==> src/rtl/hazard_forward_unit.sv <==
// hazard_forward_unit: scoreboard-driven stall, flush and forwarding control for the MIPS pipeline
module hazard_forward_unit #(
    parameter int ADDR_W    = 5,
    parameter int FWD_DEPTH = 2,
    parameter int LOAD_LAT  = 1,
    parameter int CNT_W     = 16,
    parameter int SEL_W     = $clog2(FWD_DEPTH + 1)
) (
    input  logic              clk_i,
    input  logic              rst_i,
    input  logic              id_valid_i,
    input  logic [ADDR_W-1:0] id_rs_i,
    input  logic [ADDR_W-1:0] id_rt_i,
    input  logic              id_uses_rs_i,
    input  logic              id_uses_rt_i,
    input  logic              id_wr_en_i,
    input  logic [ADDR_W-1:0] id_rd_i,
    input  logic              id_is_load_i,
    input  logic              id_branch_i,
    input  logic              branch_taken_i,
    output logic              stall_o,
    output logic              bubble_o,
    output logic              flush_o,
    output logic [SEL_W-1:0]  fwd_a_o,
    output logic [SEL_W-1:0]  fwd_b_o,
    output logic [SEL_W-1:0]  fwd_id_a_o,
    output logic [SEL_W-1:0]  fwd_id_b_o,
    output logic [CNT_W-1:0]  stall_cnt_o,
    output logic [CNT_W-1:0]  flush_cnt_o
);
    logic [FWD_DEPTH:0] sb_v_q, sb_ld_q;
    logic [ADDR_W-1:0]  sb_rd_q [FWD_DEPTH+1];
    logic               ex_urs_q, ex_urt_q;
    logic [ADDR_W-1:0]  ex_rs_q, ex_rt_q;
    logic [CNT_W-1:0]   stall_cnt_q, flush_cnt_q, stall_cnt_d, flush_cnt_d;
    logic               hit_a, hit_b, slow_ld, load_use, br_stall, stall, flush;
    logic               s0_go, s0_v_d, s0_ld_d;
    logic [SEL_W-1:0]   fa, fb, fia, fib;

    // Scan oldest to youngest so the youngest matching producer is the last one written
    always_comb begin
        load_use = 1'b0;
        br_stall = 1'b0;
        hit_a    = 1'b0;
        hit_b    = 1'b0;
        slow_ld  = 1'b0;
        fa       = '0;
        fb       = '0;
        fia      = '0;
        fib      = '0;
        for (int k = FWD_DEPTH; k >= 0; k--) begin
            hit_a   = sb_v_q[k] && id_uses_rs_i && sb_rd_q[k] == id_rs_i;
            hit_b   = sb_v_q[k] && id_uses_rt_i && sb_rd_q[k] == id_rt_i;
            slow_ld = sb_ld_q[k] && k <= LOAD_LAT;
            if ((hit_a || hit_b) && sb_ld_q[k] && k < LOAD_LAT) load_use = 1'b1;
            if ((hit_a || hit_b) && id_branch_i && (k == 0 || slow_ld)) br_stall = 1'b1;
            if (k > 0) begin
                if (sb_v_q[k] && ex_urs_q && sb_rd_q[k] == ex_rs_q) fa = SEL_W'(k);
                if (sb_v_q[k] && ex_urt_q && sb_rd_q[k] == ex_rt_q) fb = SEL_W'(k);
                if (hit_a && !slow_ld) fia = SEL_W'(k);
                if (hit_b && !slow_ld) fib = SEL_W'(k);
            end
        end
        stall       = id_valid_i && (load_use || br_stall);
        flush       = id_valid_i && id_branch_i && branch_taken_i && !stall;
        s0_go       = id_valid_i && !stall;
        s0_v_d      = s0_go && id_wr_en_i && id_rd_i != '0;
        s0_ld_d     = s0_go && id_is_load_i;
        stall_cnt_d = (stall_o && !(&stall_cnt_q)) ? stall_cnt_q + CNT_W'(1) : stall_cnt_q;
        flush_cnt_d = (flush_o && !(&flush_cnt_q)) ? flush_cnt_q + CNT_W'(1) : flush_cnt_q;
    end

    // Reset forces every output low, including the paths fed straight from the ID inputs
    always_comb begin
        stall_o     = !rst_i && stall;
        bubble_o    = !rst_i && stall;
        flush_o     = !rst_i && flush;
        fwd_a_o     = rst_i ? '0 : fa;
        fwd_b_o     = rst_i ? '0 : fb;
        fwd_id_a_o  = (!rst_i && id_valid_i && id_branch_i) ? fia : '0;
        fwd_id_b_o  = (!rst_i && id_valid_i && id_branch_i) ? fib : '0;
        stall_cnt_o = rst_i ? '0 : stall_cnt_q;
        flush_cnt_o = rst_i ? '0 : flush_cnt_q;
    end

    // Scoreboard shifts every cycle; a stalled cycle pushes a bubble into the EX slot
    always_ff @(posedge clk_i or posedge rst_i) begin
        if (rst_i) begin
            sb_v_q   <= '0;
            sb_ld_q  <= '0;
            for (int k = 0; k <= FWD_DEPTH; k++) sb_rd_q[k] <= '0;
            ex_urs_q <= 1'b0;
            ex_urt_q <= 1'b0;
            ex_rs_q  <= '0;
            ex_rt_q  <= '0;
        end else begin
            sb_v_q     <= {sb_v_q[FWD_DEPTH-1:0], s0_v_d};
            sb_ld_q    <= {sb_ld_q[FWD_DEPTH-1:0], s0_ld_d};
            sb_rd_q[0] <= id_rd_i;
            for (int k = 1; k <= FWD_DEPTH; k++) sb_rd_q[k] <= sb_rd_q[k-1];
            ex_urs_q   <= s0_go && id_uses_rs_i;
            ex_urt_q   <= s0_go && id_uses_rt_i;
            ex_rs_q    <= id_rs_i;
            ex_rt_q    <= id_rt_i;
        end
    end

    // Saturating stall and flush event counters
    always_ff @(posedge clk_i or posedge rst_i) begin
        if (rst_i) begin
            stall_cnt_q <= '0;
            flush_cnt_q <= '0;
        end else begin
            stall_cnt_q <= stall_cnt_d;
            flush_cnt_q <= flush_cnt_d;
        end
    end
endmodule

==> config.mk <==
export PLATFORM = ihp-sg13g2
export DESIGN_NAME = hazard_forward_unit
export DESIGN_NICKNAME = d
export VERILOG_FILES = /design/src/rtl/hazard_forward_unit.sv
export SDC_FILE = /design/constraint.sdc
export NUM_CORES = 1
export LEC_CHECK = 0
export ABC_AREA = 0
export BUFFER_PORTS_ARGS = -buffer_cell sg13g2_buf_4
export CELL_PAD_IN_SITES_DETAIL_PLACEMENT = 1
export CELL_PAD_IN_SITES_GLOBAL_PLACEMENT = 1
export CORE_UTILIZATION = 45
export CTS_CLUSTER_DIAMETER = 150
export DETAILED_ROUTE_END_ITERATION = 8
export GPL_TIMING_DRIVEN = 0
export PLACE_DENSITY = 0.84
export SYNTH_ARGS = -nofsm -noshare
export SYNTH_HDL_FRONTEND = slang
export SYNTH_SLANG_ARGS = --single-unit
==> constraint.sdc <==
create_clock -name clk_i -period 3 [get_ports clk_i]
set_input_delay 0.15 -clock clk_i [delete_from_list [all_inputs] [get_ports clk_i]]
set_output_delay 0.15 -clock clk_i [all_outputs]
set_load 0.02 [all_outputs]
---- After elaboration in Yosys (flattened, before gate mapping) ----
Index checks and enable logic that the tools add are counted.
W data, S select, Z words.
word-level totals
  register bits after elaboration ......... 64
  bits in writable memories ............... 0
  memory bits (read-only) ................. 0
  output and inout port bits .............. 43
  latch bits .............................. 0
  memories kept ........................... 0
  bits of input ports ..................... 24
operators by class
  bitwise operators ....................... 0
  divide/modulo/power cells ............... 0
  multiply operators ...................... 0
  shifts and indexed selects .............. 0
  equality and inequality tests ........... 10
  $lt $le $gt $ge ......................... 0
  $add $sub $neg .......................... 2
  multiplexer cells ....................... 17
  reduce and logical (&&, ||, !) cells .... 53
operators by type and width
  kind                     number
  $eq A5 B5 Y1             10
  $logic_and A1 B1 Y1      42
  $add A16 B1 Y16 const B  2
  $mux W16                 2
  $reduce_and A16 Y1       2
  $mux W2                  12
  $logic_not A1 Y1         5
  $reduce_bool A5 Y1       1
  $logic_or A1 B1 Y1       3
  $mux W1                  3

---- Depth between registers and ports, before layout ----
Gate-level depths: netlist of run 1.
  depth after elaboration ................. 13
  mapped depth ............................ 8
  depth with buffers taken out ............ 7

---- Worst setup path after synthesis of run 1 ----
OpenSTA, ideal clock, no wires.
  kind .................................... input-to-reg
  start ................................... input port rst_i
  end ..................................... register flush_cnt_q[14]
  setup slack ............................. 0.810 ns
  stages .................................. 7
  required time ........................... 2.878 ns
  arrival ................................. 2.068 ns
  path buffers ............................ 0
  library setup time ...................... 0.122 ns
  path through ............................ inv_1 -> nand4_1 -> a21oi_1 -> nand3_1 -> inv_2 -> and3_1 -> mux2_1
on the way
  longest elaborated chain between the ends .. 3
RTL lines
  element                            RTL line  text
  start: declaration                 10        input logic rst_i,
  $logic_not A1 Y1 (no source line)  -
  $logic_and A1 B1 Y1                77        flush_o = !rst_i && flush;
  net flush_o                        23        output logic flush_o,
  $logic_and A1 B1 Y1                70        flush_cnt_d = (flush_o && !(&flush_cnt_q)) ? flush_cnt_q + CNT_W'(1) : flush_cnt_q;
  end signal: assignment             115       flush_cnt_q <= flush_cnt_d;
  end: declaration                   35        logic [CNT_W-1:0] stall_cnt_q, flush_cnt_q, stall_cnt_d, flush_cnt_d;
The timed path passes the listed nets, and every way through them passes these cells.
A chain may end at the register's enable or synchronous reset.

---- Final worst setup path of run 1 ----
  start ................................... input port id_rt_i[4]
  end ..................................... output port stall_o
on the way
  longest elaborated chain between the ends .. 10
RTL lines
  element                           RTL line  text
  start: declaration                13        input logic [ADDR_W-1:0] id_rt_i,
  $eq A5 B5 Y1                      53        hit_b = sb_v_q[k] && id_uses_rt_i && sb_rd_q[k] == id_rt_i;
  $logic_and A1 B1 Y1               53
  $logic_or A1 B1 Y1                56        if ((hit_a || hit_b) && id_branch_i && (k == 0 || slow_ld)) br_stall = 1'b1;
  $logic_and A1 B1 Y1 (2 in a row)  56
  $mux W1 (2 in a row)              56
  $logic_or A1 B1 Y1 *              64        stall = id_valid_i && (load_use || br_stall);
  $logic_and A1 B1 Y1 *             64
  $logic_and A1 B1 Y1 *             75        stall_o = !rst_i && stall;
  end: declaration                  21        output logic stall_o,
Every way passes the cells marked *; elsewhere a longest branch is shown, timed or not.

==> results of run 1 <==
-- critical path: cells and delay by family --
family / cells / cell delay (ns)
compound gates: 2 / 0.43
xor+xnor: 1 / 0.11
buf+inv: 4 / 0.69
simple gates: 1 / 0.26
-- final cells by class --
class / count / area share (%)
buffer: 8 / 1.07
multi-input combinational: 233 / 34.7
inverter: 14 / 1.00
sequential: 64 / 40.3
timing repair buffer: 102 / 17.9
clock buffer: 17 / 5.04
-- registers in the layout, summed over array words and instances, names as in the netlist --
| signal | flops |
|---|---|
| ex_rs_q | 5 |
| ex_rt_q | 5 |
| ex_urs_q | 1 |
| ex_urt_q | 1 |
| flush_cnt_q | 16 |
| sb_ld_q | 2 |
| sb_rd_q | 15 |
| sb_v_q | 3 |
| stall_cnt_q | 16 |
-- worst paths after layout --
path | slack [ns] | start | to
setup / recovery | 1.20 | id_rt_i[4] | stall_o
setup reg to reg | 1.21 | sb_rd_q[5]$_DFF_PP0_ | flush_cnt_q[8]$_DFFE_PP0P_
min in group asynchronous | 0.19 | rst_i | sb_v_q[2]$_DFF_PP0_
hold reg to reg | 0.21 | sb_ld_q[0]$_DFF_PP0_ | sb_ld_q[1]$_DFF_PP0_
max in group asynchronous | 2.21 | rst_i | flush_cnt_q[0]$_DFFE_PP0P_
hold / removal | 0.14 | id_valid_i | ex_urs_q$_DFF_PP0_
-- through the flow --
step / area [sq um] / utilization [%]
after floorplan: 6000 / -
after global placement: 6950 / 53.5
after detailed placement: 7080 / 54.4
after CTS: 7780 / 59.8
after global routing: 7780 / 59.8
final: 7780 / 59.8
-- metal layers --
layer	GRT usage (%)	vias to the layer above	part of all wire, %
Metal1	-	1380	-
Metal3	11.1	44	39
Metal4	0.224	0	2.3
Metal2	22.6	1234	58
Metal5	0	-	0
-- power groups by stage --
stage | clock network (uW) | registers, uW | logic (uW)
floorplan | 0 | 1250 | 120
global placement | 0 | 1260 | 190
detailed placement | 0 | 1260 | 202
CTS | 636 | 1250 | 219
global route | 676 | 1250 | 239
finish | 624 | 1250 | 219
-- cells by family (layout without fill, tap and decap cells) --
family | Yosys count | count (layout)
buffers and inverters | 22 | 141
XOR/XNOR | 73 | 73
multiplexers | 4 | 4
AO/OA/AOI/OAI | 9 | 9
AND/OR/NAND/NOR | 147 | 147
flip-flops | 64 | 64
-- layout by cell type, fill, tap and decap left out, types with 4 or more instances in the layout --
master and instances:
nand3_1 11, and2_1 8, nor4_2 5, buf_1 22, nor3_1 4, mux2_1 4
nor4_1 19, xor2_1 47, nor2b_1 33, buf_4 68, dlygate4sd3_1 19, dfrbpq_1 64
nor2_1 16, nor3_2 7, inv_1 13, xnor2_1 26, buf_8 17, nand2_1 18
nand4_1 16
-- what timing repair did --
action | 4_1_cts | 5_1_grt
hold endpoints to repair | 19 | 0
hold buffers | 19 | 0
setup buffers | 0 | 0
==> run_results.csv, run 1 <==
group,metric,value,unit
min_path,hp-class,"in -> reg",
routing,drtPass1Iterations,4,
critical_path,cpPeakStageDelay,0.36,ns
cts,clock_path_buffers,2,
floorplan,die_x,150,um
logic_synthesis,synth.most_common_cell,"dfrbpq_1",
power,p_comb_share,10.5,%
timing,slew_headroom,89.2,%
routing,drc,0,
logic_synthesis,synth_xor_area_share,17.7,%
place,hpwl,9.77,mm
logic_synthesis,syn_inst,319,
timing,setup_viol,0,
final_layout,final_cells,438,
logic_synthesis,yosysUniqueCellTypes,30,
cts,cts_repair_resize_count,0,
timing,tns,0,ns
routing,ant_nets,0,
global_route,overflow,0,
final_layout,multiInputGateArea,2700,sq um
logic_synthesis,synth_area_leaders,"dfrbpq_1 52%, xor2_1 11%, xnor2_1 6.3%, nor2b_1 5.0%, nor4_1 3.4%",
routing,first_iter_violations,162,
final_layout,seqCellArea,3140,sq um
critical_path,critPathLaunchType,"primary input",
routing,metal2Wirelength,7.46,mm
place,dp.cells,402,
logic_synthesis,ys.flop_type,"dfrbpq_1",
logic_synthesis,synth_compound_area_share,1.57,%
floorplan,die_y,150,um
timing,fin_crit_sh,60.1,%
critical_path,crit_top_cell,"buf_4",
timing,timing.fmax,555,MHz
critical_path,worstPathMaxFanout,7,
min_path,hold_depth,3,
routing,metal4_length,296,um
routing,drt-total-wl,12.8,mm
floorplan,taps,0,
routing,viasPerCell,6.07,
power,switchingPower,367,uW
logic_synthesis,seq_area_frac_synth,52.3,%
place,port_buffers,66,
logic_synthesis,yosys-top-cells-count,"64 x dfrbpq_1, 47 x xor2_1, 33 x nor2b_1",
power,ir_drop,5060,uV
critical_path,critPathCaptureType,"primary output",
logic_synthesis,yosysWarnings,1,
logic_synthesis,synth_comb_area_leader,"simple AND/OR/NAND/NOR gates",
routing,wire_per_inst,29.2,um
final_layout,syn_to_final_growth,29.7,%
critical_path,worstPathRequired,2.85,ns
cts,numCtsBuffers,17,
power,p_per_area,269,nW/um^2
global_route,antenna_found_initial,0,
logic_synthesis,ys_ff_latch,64,
final_layout,antenna_cells,0,
floorplan,rows,30,
power,p_total,2090,uW
timing,clock_skew,0.00242,ns
routing,wl_metal3,5.02,mm
final_layout,fill_cells,809,
logic_synthesis,yosys.area_share.simple,24.6,%
timing,hold-worst-slack,0.139,ns
power,pwr-share-clk,29.9,%
timing,worst_pin_slew,0.270,ns
timing,fin_ws,1.20,ns
timing,maxSlewViolCount,0,
place,place_congestion,0.482,
logic_synthesis,synth_top_cell_by_area,"dfrbpq_1",
power,internal-power,1720,uW
logic_synthesis,synth_area,6000,sq um
power,power_frac_seq,59.7,%
power,p_leak,0.340,uW
logic_synthesis,synth_area_per_cell,18.8,sq um
global_route,grt_max_degree,17,
status,violations,"max-fanout violations",
timing,hold_viol,0,
critical_path,r2r_cells,8,
floorplan,dieArea,22600,sq um
cts,clkLatencyLatePin,0.33,ns
global_route,grt_pass1_vias,2867,
final_layout,drive_gt1_share,22.8,%
timing,rsz0062_at_grt,"false",
floorplan,start_util,46.1,%
critical_path,critPathArrivalTime,1.65,ns
status,status,"finished, violations left",
cts,cts_tree,"done",
critical_path,path_class,"in -> out",
place,place_ws,0.925,ns
global_route,grt_use_total,8.15,%
logic_synthesis,synth_top_area_share,52.3,%
job,drv_cap,0,
timing,drv_fanout,1,
logic_synthesis,syn_nets,343,
cts,cts_sinks,64,
cts,h-tree-depth,4,
floorplan,core_area,13000,sq um
global_route,grt_pass1_wl,19.8,mm
floorplan,io_pins,67,
cts,clk_pin_slew,0.03,ns
logic_synthesis,muxShareOfSynthArea,1.21,%
routing,routed-via-count,2658,
cts,root_buffer,"buf_4",
final_layout,final_nets,464,
power,sw_frac_of_total,17.6,%
timing,period_minus_slack,1.80,ns
critical_path,path_cells,"dlygate4sd3_1 -> buf_4 -> xor2_1 -> nor4_1 -> a22oi_1 -> a21oi_2 -> buf_1 -> buf_4",
critical_path,crit_path_top_delay_cell,"dlygate4sd3_1",
No activity file was read; power rests on OpenSTA's default activity.
==> inputs of run 2 (changes only) <==
Clock period 3 ns to 1.8 ns, I/O delays scaled along.
==> run 2 against run 1 <==
Via count is 4.1% higher. Largest power group unchanged. Cell count grew 0.91%. Register-to-register slack got worse by 1.1 ns. Global-route usage is 0.62 points higher. Flip-flop and latch count stayed put. Clock-buffer cell count stayed put. Critical path depth did not move. Final area up 0.72%. Wire length rose by 8.9%. The run still ends with max-fanout violations unresolved. Hold slack lost 0.073 ns. Utilization increased by 0.43 points. Clock power rose by 71%.
==> run_results.csv, run 2 (same netlist as run 1, synthesis figures left out) <==
group,metric,value,unit
floorplan,die_x,150,um
cts,root_buffer,"buf_4",
final_layout,syn_to_final_growth,30.7,%
place,place_congestion,0.481,
place,port_buffers,66,
final_layout,final_cells,442,
routing,wire_per_inst,31.5,um
timing,period_minus_slack,1.69,ns
critical_path,rrSetupSlack,0.11,ns
cts,cts_tree,"done",
final_layout,antenna_cells,0,
critical_path,critPathArrivalTime,1.60,ns
critical_path,critPathCaptureType,"primary output",
floorplan,start_util,46.1,%
power,ir_drop,24200,uV
job,drv_cap,0,
cts,clkLatencyLatePin,0.34,ns
critical_path,path_class,"reg -> out",
floorplan,core_area,13000,sq um
place,place_ws,-0.262,ns
routing,drt-total-wl,13.9,mm
timing,hold_viol,0,
routing,first_iter_violations,147,
cts,numCtsBuffers,17,
cts,clock_path_buffers,2,
final_layout,layout_commonest_cell,"buf_4",
min_path,hp-class,"in -> reg",
place,dp.cells,402,
timing,fin_ws,0.106,ns
floorplan,rows,30,
floorplan,taps,0,
final_layout,final_nets,468,
global_route,grt_max_degree,17,
status,violations,"max-fanout violations",
floorplan,die_y,150,um
floorplan,io_pins,67,
final_layout,top_regs,"flush_cnt_q: 16 flops, stall_cnt_q: 16 flops, sb_rd_q: 15 flops",
critical_path,critPathLaunchType,"flop",
power,p_per_area,449,nW/um^2
critical_path,worstPathRequired,1.71,ns
timing,setup_viol,0,
timing,worst_pin_slew,0.271,ns
timing,fin_crit_sh,94.1,%
cts,clk_pin_slew,0.03,ns
routing,viasPerCell,6.26,
global_route,grt_use_total,8.76,%
power,p_leak,0.339,uW
global_route,grt_pass1_vias,2946,
global_route,overflow,0,
timing,timing.fmax,590,MHz
routing,drc,0,
routing,ant_nets,0,
final_layout,drive_gt1_share,24.0,%
place,hpwl,9.67,mm
timing,slew_headroom,89.2,%
global_route,grt_pass1_wl,21.4,mm
floorplan,dieArea,22600,sq um
timing,clock_skew,0.00689,ns
routing,drtPass1Iterations,4,
timing,maxSlewViolCount,0,
final_layout,mostFrequentLayoutCells,"69 x buf_4, 64 x dfrbpq_1, 47 x xor2_1",
status,status,"finished, violations left",
global_route,antenna_found_initial,0,
critical_path,worstPathMaxFanout,5,
timing,drv_fanout,1,
cts,cts_sinks,64,
cts,h-tree-depth,4,
routing,routed-via-count,2768,
==> run 2: routing by layer <==
metal	track usage, %	vias to the layer above	wire length, um
Metal5	0	-	0
Metal2	23.9	1321	8070
Metal4	0.387	0	392
Metal1	-	1390	-
Metal3	12.2	57	5450
==> run 2: repair_timing <==
action,in CTS,in global routing
hold buffers,19,0
gates resized for setup,0,4
endpoints found under the setup margin,0,12
hold endpoints to repair,19,0
setup buffers,0,4
==> run 2: area by class of cell <==
class / count / area (sq um)
repair buffers: 106 / 1430
fillers: 802 / 5170
flip-flops and latches: 64 / 3140
inverters: 14 / 79.8
clock buffers: 17 / 392
multi-input cells: 233 / 2710
plain buffers: 8 / 83.5
==> run 2: power breakdown <==
part,internal (uW),switching [uW]
clock,669,397
sequential,2020,62.8
combinational,186,188
total,2870,647
==> run 2: path summary, 6_finish.rpt <==
kind                                              end                  from  cells past startpoint
hold / removal                   sb_ld_q[0]$_DFF_PP0_            id_valid_i                      3
setup / recovery                              flush_o  sb_rd_q[6]$_DFF_PP0_                      8
hold reg to reg                  sb_ld_q[1]$_DFF_PP0_  sb_ld_q[0]$_DFF_PP0_                      0
min in group asynchronous         sb_v_q[2]$_DFF_PP0_                 rst_i                      3
max in group asynchronous  flush_cnt_q[5]$_DFFE_PP0P_                 rst_i                      5
setup reg to reg           flush_cnt_q[0]$_DFFE_PP0P_  sb_rd_q[6]$_DFF_PP0_                      9
==> run 2: per-stage QoR <==
step / area (sq um) / total power [uW] / util (%) / TNS, ns / hold WS, ns
2_1_floorplan: 6000 / 2280 / - / 0 / 0.122
3_3_place_gp: 6960 / 2410 / 53.5 / -2.05 / 0.184
3_5_place_dp: 7080 / 2430 / 54.4 / -1.91 / 0.186
4_1_cts: 7780 / 3500 / 59.8 / 0 / 0.0666
5_1_grt: 7840 / 3630 / 60.2 / -0.0235 / 0.0618
6_report: 7840 / 3520 / 60.2 / 0 / 0.0663
==> run 2: critical path, cell delays in order, from the launching register on <==
cell	delay [ns]
dfrbpq_1	0.30
xor2_1	0.19
nor4_2	0.08
a22oi_1	0.09
buf_4	0.13
nand3_1	0.15
buf_1	0.14
inv_2	0.07
buf_4	0.11
==> inputs of run 3 (changes only) <==
Settings changed: CTS_BUF_LIST set to sg13g2_buf_4 sg13g2_buf_8 sg13g2_buf_16.
==> run 3 against run 2 <==
The flow finishes with violations (max-fanout violations, negative setup slack). Fmax decreased by 9.7%. Critical path depth shrank 2. Hold slack got worse by 0.046 ns. Final area up 6.3%. Sequential power barely moved. Via count up 9.6%. Non-clock buffer count increased by 9. Utilization up 3.8 points. Clock-buffer cell count is the same. Clock power rose by 77%. Flip-flop and latch count unchanged.
==> run_results.csv, run 3 (same netlist as run 1, synthesis figures left out) <==
group,metric,value,unit
floorplan,die_x,150,um
timing,fin_ws,-0.0761,ns
timing,slew_headroom,85.1,%
global_route,antenna_found_initial,0,
status,violations,"max-fanout violations, negative setup slack",
min_path,hp-class,"in -> async",
global_route,grt_max_degree,17,
critical_path,critPathArrivalTime,1.79,ns
place,hpwl,9.67,mm
timing,hold_viol,0,
routing,ant_nets,0,
final_layout,mostFrequentLayoutCells,"70 x buf_4, 63 x dfrbpq_1, 47 x xor2_1",
critical_path,critPathCaptureType,"primary output",
final_layout,top_regs,"flush_cnt_q: 16 flops, stall_cnt_q: 16 flops, sb_rd_q: 15 flops",
cts,cts_sinks,64,
timing,worst_pin_slew,0.374,ns
final_layout,design_area,8330,sq um
cts,numCtsBuffers,17,
power,p_leak,0.319,uW
critical_path,r2r-end,"stall_cnt_q[1]$_DFFE_PP0P_",
final_layout,final_nets,477,
routing,drtPass1Iterations,4,
critical_path,path_class,"reg -> out",
critical_path,critPathLaunchType,"flop",
global_route,grt_pass1_wl,22.7,mm
floorplan,core_area,13000,sq um
final_layout,layout_commonest_cell,"buf_4",
floorplan,dieArea,22600,sq um
place,place_congestion,0.481,
routing,viasPerCell,6.73,
global_route,grt_pass1_vias,2994,
routing,routed-via-count,3034,
timing,clock_skew,0.0161,ns
global_route,overflow,0,
cts,root_buffer,"buf_4",
cts,clk_pin_slew,0.04,ns
floorplan,taps,0,
critical_path,worstPathMaxFanout,3,
floorplan,die_y,150,um
place,place_ws,-0.262,ns
cts,h-tree-depth,4,
final_layout,fill_cells,767,
floorplan,io_pins,67,
place,place_area,7080,sq um
critical_path,r2r_cells,8,
cts,clock_path_buffers,2,
place,port_buffers,66,
timing,drv_fanout,1,
global_route,grt_use_total,9.45,%
final_layout,drive_gt1_share,24.8,%
power,p_per_area,523,nW/um^2
floorplan,rows,30,
critical_path,worstPathRequired,1.71,ns
status,status,"finished, violations left",
routing,first_iter_violations,269,
routing,drt-total-wl,16.1,mm
timing,setup_viol,2,
routing,drc,0,
timing,timing.fmax,533,MHz
final_layout,syn_to_final_growth,38.9,%
power,p_total,4360,uW
floorplan,start_util,46.1,%
cts,clkLatencyLatePin,0.47,ns
timing,fin_crit_sh,104,%
critical_path,rrSetupSlack,0.01,ns
timing,period_minus_slack,1.88,ns
cts,cts_tree,"done",
power,ir_drop,5600,uV
critical_path,reg2reg_from,"sb_rd_q[12]$_DFF_PP0_",
job,drv_cap,0,
timing,maxSlewViolCount,0,
routing,wire_per_inst,35.7,um
final_layout,antenna_cells,0,
run 3: changes by cell type in the layout (fill, tap and decap cells not counted), sizes merged:
cell	previous run	this run
buf	112	117
dlygate4sd3	19	23
run 3: stage by stage:
stage | utilization, % | hold slack (ns) | setup TNS [ns] | std cells
3_5_place_dp | 54.4 | 0.186 | -1.91 | 402
2_1_floorplan | - | 0.122 | 0 | 319
5_1_grt | 64.0 | 0.0115 | -1.02 | 451
4_1_cts | 63.2 | 0.00864 | 0 | 445
3_3_place_gp | 53.5 | 0.184 | -2.05 | 385
6_report | 64.0 | 0.0201 | -0.146 | 451
run 3: critical path: stages (launching register included):
cell and delay [ns]:
dfrbpq_1 0.21, xor2_1 0.12, nor4_1 0.35, a22oi_1 0.27
a21oi_2 0.15, buf_2 0.12, buf_4 0.10
run 3: repair_timing:
item,4_1_cts,5_1_grt
setup endpoints to repair,2,15
hold buffers,23,0
hold endpoints to repair,25,0
pin swaps,2,4
resized for setup,0,7
setup buffers,3,6
run 3: report_power, final:
group	total [uW]	switching, uW	internal (uW)
sequential	2080	63.9	2020
combinational	387	198	190
clock	1890	528	1360
total	4360	790	3570
run 3: area by class of cell:
class / count / area, sq um / area share (%)
flip-flops and latches: 64 / 3140 / 37.7
multi-input cells: 233 / 2740 / 32.9
repair buffers: 115 / 1540 / 18.5
clock buffers: 17 / 740 / 8.89
plain buffers: 8 / 83.5 / 1.00
inverters: 14 / 79.8 / 0.959
run 3: metal layers:
| metal | wire (um) | track usage [%] | vias to the layer above |
|---|---|---|---|
| Metal5 | 0 | 0 | - |
| Metal4 | 1030 | 0.408 | 0 |
| Metal3 | 5930 | 12.0 | 140 |
| Metal2 | 9130 | 27.2 | 1491 |
| Metal1 | - | - | 1403 |
run 3: worst max-delay path by stage:
stage,start,end,slack (ns),depth (start not counted)
after floorplan,rst_i,flush_cnt_q[14]$_DFFE_PP0P_,0.22,7
after global routing,sb_rd_q[12]$_DFF_PP0_,bubble_o,-0.19,6
final,sb_rd_q[12]$_DFF_PP0_,bubble_o,-0.08,6
after global placement,rst_i,flush_cnt_q[14]$_DFFE_PP0P_,-0.18,8
after CTS,sb_rd_q[7]$_DFF_PP0_,flush_o,0.02,6
after detailed placement,rst_i,flush_cnt_q[8]$_DFFE_PP0P_,-0.26,12
